<file path="config.mk">
export PLATFORM = ihp-sg13g2
export DESIGN_NAME = dbg_trace_buffer
export DESIGN_NICKNAME = d
export VERILOG_FILES = /design/src/rtl/dbg_trace_buffer.sv
export SDC_FILE = /design/constraint.sdc
export NUM_CORES = 1
export LEC_CHECK = 0
export BUFFER_PORTS_ARGS = -buffer_cell sg13g2_buf_1
export CORE_MARGIN = 22
export CORE_UTILIZATION = 55
export CTS_CLUSTER_DIAMETER = 60
export DETAILED_ROUTE_END_ITERATION = 10
export PLACE_DENSITY = 0.86
export SLEW_MARGIN = 20
export SYNTH_ARGS = -nofsm -noshare
export SYNTH_HDL_FRONTEND = slang
export SYNTH_SLANG_ARGS = --single-unit
</file>
<file path="constraint.sdc">
create_clock -name clk -period 1.4 [get_ports clk]
set_clock_uncertainty 0.05 [all_clocks]
set_input_delay 0.07 -clock clk [delete_from_list [all_inputs] [get_ports clk]]
set_output_delay 0.07 -clock clk [all_outputs]
set_load 0.03 [all_outputs]
</file>
<file path="src/rtl/dbg_trace_buffer.sv">
// Per-lane debug event recorder: circular trace RAM with code-match trigger,
// post-trigger capture window and oldest-first valid/ready readout.
//
// state | meaning
// ------+----------------------------------------------------------
// IDLE  | nothing armed, no trace held
// ARMED | recording into the ring, watching lanes for a trigger hit
// POST  | trigger seen, recording post_len more entries
// DONE  | trace frozen, readout port active
module dbg_trace_buffer #(
   parameter int NUM_LANES = 2,
   parameter int CODE_W    = 4,
   parameter int DEPTH     = 16,
   parameter int TS_W      = 16,
   parameter int REC_IDLE  = 0
) (
   input  logic                                 clk,
   input  logic                                 rst_n,
   input  logic [NUM_LANES-1:0]                 lane_valid,
   input  logic [NUM_LANES*CODE_W-1:0]          lane_code,
   input  logic                                 arm,
   input  logic                                 abort,
   input  logic [CODE_W-1:0]                    trig_code,
   input  logic [CODE_W-1:0]                    trig_mask,
   input  logic [NUM_LANES-1:0]                 trig_lane_en,
   input  logic [$clog2(DEPTH):0]               post_len,
   output logic [1:0]                           state,
   output logic                                 triggered,
   output logic [$clog2(DEPTH):0]               entries,
   output logic [$clog2(DEPTH)-1:0]             trig_idx,
   output logic                                 rd_valid,
   input  logic                                 rd_ready,
   output logic [TS_W+NUM_LANES*(1+CODE_W)-1:0] rd_data,
   output logic                                 rd_last
);

   localparam int AW = $clog2(DEPTH);
   localparam int CW = AW + 1;
   localparam int EW = TS_W + NUM_LANES * (1 + CODE_W);

   localparam logic [1:0] S_IDLE  = 2'b00;
   localparam logic [1:0] S_ARMED = 2'b01;
   localparam logic [1:0] S_POST  = 2'b10;
   localparam logic [1:0] S_DONE  = 2'b11;

   localparam logic [CW-1:0] FULL_CNT = CW'(DEPTH);

   logic [TS_W-1:0] ts;
   logic [AW-1:0]   wr_ptr;
   logic [CW-1:0]   rd_cnt;
   logic [CW-1:0]   post_cnt;
   logic [EW-1:0]   ram [DEPTH];

   logic            hit_any;
   logic            hit;
   logic            rec;
   logic            full;
   logic [AW-1:0]   oldest;
   logic [AW-1:0]   rd_addr;

   always_comb begin
      hit_any = 1'b0;
      for (int i = 0; i < NUM_LANES; i++) begin
         if (lane_valid[i] && trig_lane_en[i] &&
             (((lane_code[i*CODE_W +: CODE_W] ^ trig_code) & trig_mask) == '0))
            hit_any = 1'b1;
      end
   end

   assign hit     = (state == S_ARMED) && hit_any;
   assign rec     = ((state == S_ARMED) || (state == S_POST)) &&
                    ((|lane_valid) || (REC_IDLE != 0));
   assign full    = (entries == FULL_CNT);
   assign oldest  = full ? wr_ptr : '0;
   // Readout address is derived from the read count so it always starts at the oldest entry.
   assign rd_addr = oldest + rd_cnt[AW-1:0];
   assign rd_valid = (state == S_DONE) && (rd_cnt < entries);
   assign rd_last  = rd_valid && (rd_cnt == entries - 1'b1);
   assign rd_data  = rd_valid ? ram[rd_addr] : '0;

   always_ff @(posedge clk) begin
      if (rec)
         ram[wr_ptr] <= {ts, lane_valid, lane_code};
   end

   always_ff @(posedge clk or negedge rst_n) begin
      if (!rst_n)
         ts <= '0;
      else
         ts <= ts + 1'b1;
   end

   always_ff @(posedge clk or negedge rst_n) begin
      if (!rst_n) begin
         state     <= S_IDLE;
         triggered <= 1'b0;
         entries   <= '0;
         trig_idx  <= '0;
         wr_ptr    <= '0;
         rd_cnt    <= '0;
         post_cnt  <= '0;
      end else begin
         if (rec) begin
            wr_ptr <= wr_ptr + 1'b1;
            if (!full)
               entries <= entries + 1'b1;
         end
         case (state)
            S_IDLE, S_DONE: begin
               if (arm) begin
                  state     <= S_ARMED;
                  wr_ptr    <= '0;
                  entries   <= '0;
                  triggered <= 1'b0;
                  trig_idx  <= '0;
                  rd_cnt    <= '0;
               end else if (rd_valid && rd_ready) begin
                  rd_cnt <= rd_cnt + 1'b1;
               end
            end
            S_ARMED: begin
               if (hit) begin
                  triggered <= 1'b1;
                  trig_idx  <= full ? {AW{1'b1}} : wr_ptr;
                  post_cnt  <= post_len;
                  if (abort || (post_len == '0))
                     state <= S_DONE;
                  else
                     state <= S_POST;
               end else if (abort) begin
                  state <= S_DONE;
               end
            end
            S_POST: begin
               if (rec) begin
                  post_cnt <= post_cnt - 1'b1;
                  // Overwriting the oldest slot shifts the trigger one place closer; once it is gone it pins at 0.
                  if (full && (trig_idx != '0))
                     trig_idx <= trig_idx - 1'b1;
                  if (post_cnt == CW'(1))
                     state <= S_DONE;
               end
               if (abort)
                  state <= S_DONE;
            end
            default: state <= S_IDLE;
         endcase
      end
   end

endmodule

</file>
==> results of run 1 <==
layout make-up:
cell class,instances,share of cell area
clock inverters,7,0.000937
flip-flops and latches,458,0.414
clock buffers,85,0.0699
tie cells,416,0.0557
multi-input cells,960,0.299
inverters,41,0.00509
repair buffers,477,0.156
routing by layer:
| metal | routed length, µm | GRT usage | vias to the layer above | part of all wire |
|---|---|---|---|---|
| Metal1 | - | - | 7437 | - |
| Metal2 | 53800 | 0.306 | 8178 | 0.55 |
| Metal3 | 37300 | 0.156 | 818 | 0.38 |
| Metal4 | 7500 | 0.00271 | 4 | 0.076 |
| Metal5 | 74 | 0 | - | 0.00075 |
synth_stat cells, drive strengths merged:
cell type and n:
nor4 5, nor2 32, xor2 17, nor2b 9
a21o 4, a22oi 33, or3 2, mux2 613
a221oi 1, or2 2, tiehi 1, nand4 4
inv 41, and3 1, nand2 51, xnor2 20
a21oi 18, and2 10, buf 177, dfrbpq 458
nand2b 9, mux4 53, o21ai 47, nor3 12
and4 3, nand3 14
power groups by stage:
stage | sequential [µW] | combinational [µW] | clock, µW
floorplan | 21700 | 7690 | 0
global placement | 21800 | 9360 | 0
detailed placement | 22000 | 9560 | 0
CTS | 21900 | 11000 | 12800
global route | 22200 | 12700 | 13500
finish | 22100 | 12300 | 13000
through the flow:
stage,worst slack (ns),area [µm²]
6_report,-1.05,54200
3_5_place_dp,-0.556,46500
5_1_grt,-1.26,54200
4_1_cts,-0.917,53000
2_1_floorplan,-0.271,45100
3_3_place_gp,-0.538,46500
worst min-delay path, cell delays in order:
cell and delay (ns):
buf_1 0.10, buf_1 0.15, mux2_1 0.14
worst max-delay path by stage:
| stage | cells after the start | to | from |
|---|---|---|---|
| floorplan | 11 | rd_data[10] | entries[2]$_DFF_PN0_ |
| global placement | 11 | rd_data[14] | entries[2]$_DFF_PN0_ |
| detailed placement | 11 | rd_data[14] | entries[2]$_DFF_PN0_ |
| CTS | 11 | rd_data[1] | entries[1]$_DFF_PN0_ |
| global route | 12 | rd_data[14] | entries[2]$_DFF_PN0_ |
| finish | 12 | rd_data[14] | entries[2]$_DFF_PN0_ |
flip-flops by register name, summed over array words and instances, names as in the netlist:
register and count:
entries 5, post_cnt 5, ram 416, rd_cnt 5
state 2, trig_idx 4, triggered 1, ts 16
wr_ptr 4
kinds of logic after synthesis:
family | Yosys count
other cells | 1
simple gates | 154
mux | 666
xor+xnor | 37
flops | 458
buf+inv | 218
compound gates | 103
what timing repair did:
action	4_1_cts	5_1_grt
cloned	0	0
setup buffers	43	44
hold buffers	16	0
pin swaps	44	37
endpoints found under the hold margin	29	0
gates resized for setup	240	104
setup endpoints to repair	430	447
==> impl_metrics.py, run 1 <==
metrics = {
    "critical_path": {
        "cpPeakStageDelay_ns": 0.28,
        "path_buf_inv": 6,
        "cp_cell_sequence": "nor4_2, buf_2, nand3_1, xor2_1, buf_8, buf_16, buf_16, mux2_1, mux4_1, a22oi_1, inv_2, buf_8",
        "reg2reg_to": "trig_idx[1]$_DFFE_PN0P_",
        "worstPathArrival_ns": 2.33,
        "r2r-start": "entries[2]$_DFF_PN0_",
        "crit_slowest_cell": "mux4_1",
        "end_kind": "output pin",
        "worst_r2r_path_depth": 10,
        "critPathRequiredTime_ns": 1.28,
        "ff2ff_setup_slack_ns": -0.28,
        "critPathKind": "flip-flop to output pin",
        "cpLargestDelayFamily": "buffers and inverters",
        "start_kind": "flip-flop",
        "cp_max_fo": 8,
    },
    "finish": {
        "n_antenna_cell": 0,
        "mostFrequentLayoutCells": "mux2_1 (609), dfrbpq_1 (451), tiehi (416), buf_1 (211), buf_16 (156)",
        "final_util": 0.724,
        "num-fill-cells": 2599,
        "final_common_cell": "mux2_1",
        "drive_above_1_share": 0.173,
        "syn2layout_area_growth_pct": 30.0,
        "regArea_mm2": 0.0224,
        "multi_input_area_mm2": 0.0162,
        "fin_cells": 2444,
        "nNetsFinal": 2462,
    },
    "clock_tree": {
        "cts.sinks": 458,
        "clock_latency_ns": 0.43,
        "cts_buffer_depth": 3,
        "path_clk_slew_ns": 0.03,
        "numCtsBuffers": 78,
        "cts_tree": "built",
        "cts_root_buffer": "buf_8",
        "cts_htree_levels": 4,
    },
    "min_path": {
        "hold_depth": 3,
        "hold_class": "input port to flip-flop",
        "min_to": "ram[10][8]$_DFFE_PP_",
        "min_from": "lane_valid[0]",
    },
    "run": {
        "drv_cap": 0,
    },
    "power_and_ir_drop": {
        "seq_power_share": 0.466,
        "internal_power_uw": 37000,
        "swShare": 0.220,
        "fin_total_pwr_uw": 47400,
        "power_frac_comb": 0.259,
        "power_per_cell_area_mw_per_mm2": 874,
        "switchingPower_uw": 10400,
        "power.share.clock": 0.275,
        "power_leakage_uw": 1.88,
        "ir_worst_vdd_mv": 16.8,
    },
    "sta": {
        "fmax_ghz": 0.408,
        "setup_tns_ns": -52.53,
        "worst_pin_slew_ns": 0.367,
        "whs_ns": 0.0164,
        "post-route-period-util": 1.75,
        "worst_slack_ns": -1.05,
        "setup_violations": 398,
        "finalHoldViolations": 0,
        "drv_fanout": 1,
        "rsz0062_at_grt": "yes",
        "layout_min_cycle_time_ns": 2.45,
        "maxSlewViolCount": 0,
        "slew-limit-headroom": 0.854,
    },
    "synthesis": {
        "synth_top_area_frac": 0.538,
        "synth.largest_area_cell": "dfrbpq_1",
        "postSynthCellCount": 1637,
        "avgSynthCellArea_um2": 25.5,
        "synth-simple-area-share": 0.0315,
        "synth_comb_area_leader": "multiplexers",
        "yosysWarnings": 1,
        "synth-seq-cells": 458,
        "synth-xor-area-share": 0.0129,
        "yosysUniqueCellTypes": 35,
        "ys_seq_area_frac": 0.538,
        "synthMuxAreaShare": 0.315,
        "synth-compound-area-share": 0.0243,
        "syn-cell-area_mm2": 0.0417,
        "synth_area_leaders": "dfrbpq_1 (54%), mux2_1 (27%), mux4_1 (4.8%)",
    },
    "global_routing": {
        "grt_first_pass_wirelength_mm": 132,
        "grt_overflow": 0,
        "grt_pass1_vias": 16200,
        "grt_max_degree": 17,
        "antenna_found_initial": 0,
        "grt_usage": 0.112,
    },
    "detailed_routing": {
        "initialDrtViolationCount": 1326,
        "wl_per_cell_um": 40.4,
        "vias": 16400,
        "via_per_inst": 6.73,
        "firstDrtPassIters": 5,
        "routed_wl_mm": 98.6,
        "drc": 0,
        "ant_nets": 0,
    },
    "die": {
        "ios": 70,
        "tapCellCount": 0,
        "die-area_mm2": 0.102,
        "start_util": 0.557,
        "rows": 72,
        "core_mm2": 0.0749,
        "die_w_um": 319,
        "fp.dieH_um": 319,
    },
    "place": {
        "io_buffers": 69,
        "dp.cells": 2261,
        "routabilityCongestion": 0.502,
        "dpl.hpwl_mm": 55.8,
    },
    "outcome": {
        "violations": "max-fanout violations, negative setup slack",
        "status": "finished, violations left",
    },
}
Note: power is estimated with default switching activity, not from simulation.
==> inputs of run 2 (changes only) <==
--- a/config.mk
+++ b/config.mk
@@ -5,7 +5,7 @@
 export SDC_FILE = /design/constraint.sdc
 export NUM_CORES = 1
 export LEC_CHECK = 0
-export BUFFER_PORTS_ARGS = -buffer_cell sg13g2_buf_1
+export BUFFER_PORTS_ARGS = -buffer_cell sg13g2_buf_2
 export CORE_MARGIN = 22
 export CORE_UTILIZATION = 55
 export CTS_CLUSTER_DIAMETER = 60
==> run 2 against run 1 <==
Compared with the run above:
- the flow still finishes with violations (max-fanout violations, negative setup slack)
- global-route usage shrank 0.24 points
- die area is the same
- critical path depth is the same
- first-iteration DRC count grew 6.0%
- power shrank 0.63%
- sequential share of layout area is essentially flat
- sequential power is essentially flat
- non-clock buffer count grew 34
- critical endpoint is now rd_data[25]
- highest routed layer unchanged
==> impl_metrics.py, run 2 (same netlist as run 1, synthesis figures left out) <==
metrics = {
    "outcome": {
        "status": "finished, violations left",
        "violations": "max-fanout violations, negative setup slack",
    },
    "sta": {
        "rsz0062_at_grt": "yes",
        "layout_min_cycle_time_ns": 2.42,
        "drv_fanout": 1,
        "whs_ns": 0.195,
        "fmax_ghz": 0.413,
        "worst_slack_ns": -1.02,
        "post-route-period-util": 1.73,
        "slew-limit-headroom": 0.871,
        "worst_pin_slew_ns": 0.324,
        "setup_violations": 450,
        "maxSlewViolCount": 0,
        "finalHoldViolations": 0,
    },
    "critical_path": {
        "start_kind": "flip-flop",
        "end_kind": "output pin",
        "ff2ff_setup_slack_ns": -0.35,
        "cp_max_fo": 8,
        "crit_slowest_cell": "mux4_1",
        "cpPeakStageDelay_ns": 0.26,
        "cpLargestDelayFamily": "buffers and inverters",
        "critPathKind": "flip-flop to output pin",
        "cp_cell_sequence": "nor4_2, nand3_1, xor2_1, buf_8, buf_16, buf_16, buf_8, mux2_1, mux4_1, a22oi_1, inv_2, buf_4",
        "worstPathArrival_ns": 2.30,
        "path_buf_inv": 6,
        "critPathRequiredTime_ns": 1.28,
    },
    "detailed_routing": {
        "drc": 0,
        "initialDrtViolationCount": 1405,
        "vias": 16900,
        "ant_nets": 0,
        "firstDrtPassIters": 5,
        "via_per_inst": 6.80,
        "routed_wl_mm": 100,
        "wl_per_cell_um": 40.4,
    },
    "place": {
        "routabilityCongestion": 0.506,
        "dp.cells": 2273,
        "io_buffers": 69,
        "dpl.hpwl_mm": 57.1,
        "pre_cts_slack_ns": -0.685,
        "place_area_mm2": 0.0468,
    },
    "die": {
        "rows": 72,
        "die_w_um": 319,
        "core_mm2": 0.0749,
        "fp.dieH_um": 319,
        "start_util": 0.557,
        "die-area_mm2": 0.102,
        "ios": 70,
        "tapCellCount": 0,
    },
    "clock_tree": {
        "cts_htree_levels": 4,
        "cts.sinks": 458,
        "cts_buffer_depth": 3,
        "path_clk_slew_ns": 0.02,
        "clock_latency_ns": 0.41,
        "numCtsBuffers": 77,
        "cts_root_buffer": "buf_8",
        "cts_tree": "built",
    },
    "global_routing": {
        "grt_pass1_vias": 16200,
        "grt_overflow": 0,
        "grt_first_pass_wirelength_mm": 130,
        "grt_usage": 0.110,
        "antenna_found_initial": 0,
        "grt_max_degree": 17,
    },
    "power_and_ir_drop": {
        "ir_worst_vdd_mv": 22.0,
        "power_leakage_uw": 1.88,
        "power_per_cell_area_mw_per_mm2": 868,
    },
    "finish": {
        "final_common_cell": "mux2_1",
        "n_antenna_cell": 0,
        "postLayoutCellArea_mm2": 0.0542,
        "syn2layout_area_growth_pct": 30.0,
        "regMostFlops": "ram",
        "largest_reg_flops": 416,
        "mostFrequentLayoutCells": "mux2_1 (611), dfrbpq_1 (451), tiehi (416), buf_1 (217), buf_16 (150)",
        "final_util": 0.725,
        "drive_above_1_share": 0.180,
        "fin_cells": 2480,
        "nNetsFinal": 2495,
        "reg.largest.list": "ram x416, ts x16",
    },
    "run": {
        "drv_cap": 0,
    },
    "min_path": {
        "hold_class": "input port to flip-flop",
    },
}
-- run 2: changes by cell type in the layout (fill, tap and decap cells not counted), moves of 4 or more --
cell,previous run,this run
buf_1,211,217
buf_4,39,35
buf_16,156,150
buf_2,35,75
buf_8,105,99
inv_1,16,22
-- run 2: metal layers --
metal	share of wire	GRT usage	routed length (µm)
Metal5	0.00095	0	95
Metal4	0.076	0.00638	7590
Metal3	0.38	0.160	38000
Metal2	0.54	0.287	54400
-- run 2: through the flow --
step,TNS [ns],total power (µW)
2_1_floorplan,-9.67,29400
3_3_place_gp,-20.38,31300
3_5_place_dp,-37.50,31700
4_1_cts,-40.34,45200
5_1_grt,-88.24,48100
6_report,-61.23,47100
-- run 2: layout make-up --
type / instances / area [µm²]
Sequential cell: 458 / 22400
Fill cell: 2603 / 20600
Clock buffer: 84 / 3720
Timing Repair Buffer: 511 / 8490
Multi-Input combinational cell: 960 / 16200
Clock inverter: 10 / 59.9
Inverter: 41 / 270
Tie cell: 416 / 3020
-- run 2: tightest hold or removal path, cell delays in order --
cell and delay [ns]:
buf_2 0.07, nand2_1 0.05, nand3_1 0.09, a21oi_2 0.10, a21oi_2 0.09, buf_8 0.11
o21ai_1 0.05
-- run 2: power by group --
| group | switching, µW | internal (µW) |
|---|---|---|
| Sequential | 1060 | 21000 |
| Clock | 4330 | 8540 |
| Combinational | 5010 | 7160 |
| Total | 10400 | 36700 |
-- run 2: what timing repair did --
item	4_1_cts	5_1_grt
hold endpoints to repair	78	0
setup endpoints to repair	429	456
setup buffers	42	68
hold buffers	19	0
pin swaps	43	36
resized for setup	148	131
-- run 2: final timing paths --
check / startpoint / endpoint / depth (start not counted)
worst max register to register: rd_cnt[1]$_DFFE_PN0P_ / rd_cnt[1]$_DFFE_PN0P_ / 10
worst max-delay path: entries[2]$_DFF_PN0_ / rd_data[25] / 12
min in group asynchronous: rst_n / ts[12]$_DFF_PN0_ / 2
max in group asynchronous: rst_n / ts[5]$_DFF_PN0_ / 3
worst min-delay path: trig_mask[3] / post_cnt[2]$_DFFE_PN0P_ / 7
worst min register to register: ram[0][17]$_DFFE_PP_ / ram[0][17]$_DFFE_PP_ / 2
==> inputs of run 3 (changes only) <==
--- a/config.mk
+++ b/config.mk
@@ -5,11 +5,11 @@
 export SDC_FILE = /design/constraint.sdc
 export NUM_CORES = 1
 export LEC_CHECK = 0
-export BUFFER_PORTS_ARGS = -buffer_cell sg13g2_buf_2
-export CORE_MARGIN = 22
-export CORE_UTILIZATION = 55
+export CORE_MARGIN = 17
+export CORE_UTILIZATION = 56
 export CTS_CLUSTER_DIAMETER = 60
 export DETAILED_ROUTE_END_ITERATION = 10
+export DONT_BUFFER_PORTS = 1
 export PLACE_DENSITY = 0.86
 export SLEW_MARGIN = 20
 export SYNTH_ARGS = -nofsm -noshare
==> run 3 against run 2 <==
Compared with the run above:
- the flow still finishes with violations (max-fanout violations, negative setup slack)
- utilization decreased by 0.45 points
- sequential share of layout area increased by 1.2 points
- critical path depth unchanged
- routed wire length decreased by 13%
- via count decreased by 9.2%
- critical path type unchanged
- largest cell class unchanged
==> impl_metrics.py, run 3 (same netlist as run 1, synthesis figures left out) <==
metrics = {
    "outcome": {
        "status": "finished, violations left",
        "violations": "max-fanout violations, negative setup slack",
    },
    "place": {
        "dpl.hpwl_mm": 53.4,
        "routabilityCongestion": 0.461,
        "io_buffers": 0,
    },
    "sta": {
        "worst_slack_ns": -0.829,
        "setup_violations": 106,
        "drv_fanout": 1,
        "fmax_ghz": 0.449,
        "rsz0062_at_grt": "yes",
        "whs_ns": 0.0149,
        "maxSlewViolCount": 0,
        "slew-limit-headroom": 0.870,
        "setup_tns_ns": -21.82,
        "layout_min_cycle_time_ns": 2.23,
        "worst_pin_slew_ns": 0.326,
        "post-route-period-util": 1.59,
        "finalHoldViolations": 0,
    },
    "critical_path": {
        "end_kind": "output pin",
        "reg2reg_to": "ts[15]$_DFF_PN0_",
        "critPathCapture": "rd_data[18]",
        "ff2ff_setup_slack_ns": -0.08,
        "critPathKind": "flip-flop to output pin",
        "startpoint": "entries[3]$_DFF_PN0_",
        "critPathRequiredTime_ns": 1.28,
        "start_kind": "flip-flop",
        "worstPathArrival_ns": 2.11,
        "cp_max_fo": 8,
        "worst_r2r_path_depth": 8,
        "r2r-start": "ts[2]$_DFF_PN0_",
    },
    "power_and_ir_drop": {
        "power_per_cell_area_mw_per_mm2": 871,
        "power_leakage_uw": 1.82,
        "ir_worst_vdd_mv": 13.5,
        "fin_total_pwr_uw": 45900,
    },
    "global_routing": {
        "grt_max_degree": 43,
        "grt_pass1_vias": 15300,
        "antenna_found_initial": 0,
        "grt_first_pass_wirelength_mm": 119,
        "grt_overflow": 0,
        "grt_usage": 0.108,
    },
    "detailed_routing": {
        "via_per_inst": 6.43,
        "dr_wl_metal4_mm": 4.64,
        "drc": 0,
        "initialDrtViolationCount": 1130,
        "routed_wl_mm": 87.2,
        "vias": 15300,
        "wl_per_cell_um": 36.6,
        "wl_metal2_mm": 48.5,
        "ant_nets": 0,
        "wl_metal3_mm": 34.1,
        "firstDrtPassIters": 5,
    },
    "clock_tree": {
        "clock_latency_ns": 0.41,
        "cts_buffer_depth": 3,
        "cts_tree": "built",
        "path_clk_slew_ns": 0.02,
        "numCtsBuffers": 78,
        "cts.sinks": 458,
        "cts_root_buffer": "buf_8",
        "cts_htree_levels": 4,
    },
    "finish": {
        "n_antenna_cell": 0,
        "regMostFlops": "ram",
        "largest_reg_flops": 416,
        "final_util": 0.720,
        "syn2layout_area_growth_pct": 26.3,
        "reg.largest.list": "ram x416, ts x16",
        "num-fill-cells": 2623,
        "mostFrequentLayoutCells": "mux2_1 (611), dfrbpq_1 (450), tiehi (416), buf_1 (192), buf_16 (135)",
        "final_common_cell": "mux2_1",
        "nNetsFinal": 2398,
        "drive_above_1_share": 0.154,
    },
    "min_path": {
        "min_from": "trig_mask[3]",
        "hold_class": "input port to flip-flop",
    },
    "die": {
        "rows": 71,
        "die_w_um": 307,
        "fp.dieH_um": 307,
        "tapCellCount": 0,
        "core_mm2": 0.0732,
        "ios": 70,
        "start_util": 0.570,
        "die-area_mm2": 0.0942,
    },
    "run": {
        "drv_cap": 0,
    },
}
-- run 3: cell types whose count changed in the layout (fill, tap and decap cells not counted), moves of 3 or more --
cell,previous run,this run
buf_1,217,192
buf_16,150,135
buf_2,75,31
buf_4,35,25
buf_8,99,92
dlygate4sd3_1,19,22
inv_1,22,15
inv_2,29,32
inv_4,0,3
nand2_1,35,38
nand2_2,16,13
nor2_1,25,28
nor2_2,7,4
-- run 3: worst min path at each step --
stage               slack [ns]                 endpoint  depth (start not counted)
global route             0.003  post_cnt[1]$_DFFE_PN0P_                          3
detailed placement        0.12    rd_cnt[1]$_DFFE_PN0P_                          1
floorplan                 0.12     entries[3]$_DFF_PN0_                          0
CTS                     0.0007    triggered$_DFFE_PN0P_                          5
global placement          0.11    rd_cnt[2]$_DFFE_PN0P_                          1
finish                    0.01  post_cnt[1]$_DFFE_PN0P_                          5
-- run 3: routing by layer --
| layer | track usage | vias to the layer above | share of wire |
|---|---|---|---|
| Metal2 | 0.282 | 7410 | 0.56 |
| Metal5 | 0 | - | 0.000057 |
| Metal4 | 0.00274 | 2 | 0.053 |
| Metal3 | 0.160 | 582 | 0.39 |
| Metal1 | - | 7325 | - |
-- run 3: report_power, final --
group          internal [µW]  switching, µW
logic                   6710           4390
clock network           8590           4260
registers              21000            955
total                  36300           9610
-- run 3: repair_timing --
item / CTS / global route
hold buffers: 20 / 2
setup buffers: 26 / 53
endpoints found under the setup margin: 166 / 386
pin swaps: 31 / 28
endpoints found under the hold margin: 222 / 1
gates resized for setup: 79 / 112
-- run 3: metrics by stage --
step | cell area (µm²) | setup WS, ns | cells
floorplan | 45100 | -0.271 | 2052
global placement | 45800 | -0.368 | 2167
detailed placement | 45800 | -0.389 | 2167
CTS | 51000 | -0.796 | 2306
global route | 52700 | -1.01 | 2381
finish | 52700 | -0.829 | 2381
-- run 3: worst max-delay path, stage by stage, from the launching register on --
cell and delay [ns]:
dfrbpq_2 0.19, nor4_2 0.16, nand3_1 0.11, xor2_1 0.13, buf_8 0.14, buf_16 0.10, buf_16 0.08, buf_1 0.08
mux2_1 0.19, mux4_1 0.19, a22oi_1 0.12, buf_2 0.14, inv_4 0.05
-- run 3: final cells by class --
type / instances / area (µm²) / share of cell area
inverters: 41 / 281 / 0.00534
clock buffers: 84 / 3740 / 0.0711
repair buffers: 413 / 6950 / 0.132
tie cells: 416 / 3020 / 0.0573
clock inverters: 9 / 65.3 / 0.00124
multi-input cells: 960 / 16200 / 0.307
flip-flops and latches: 458 / 22500 / 0.426
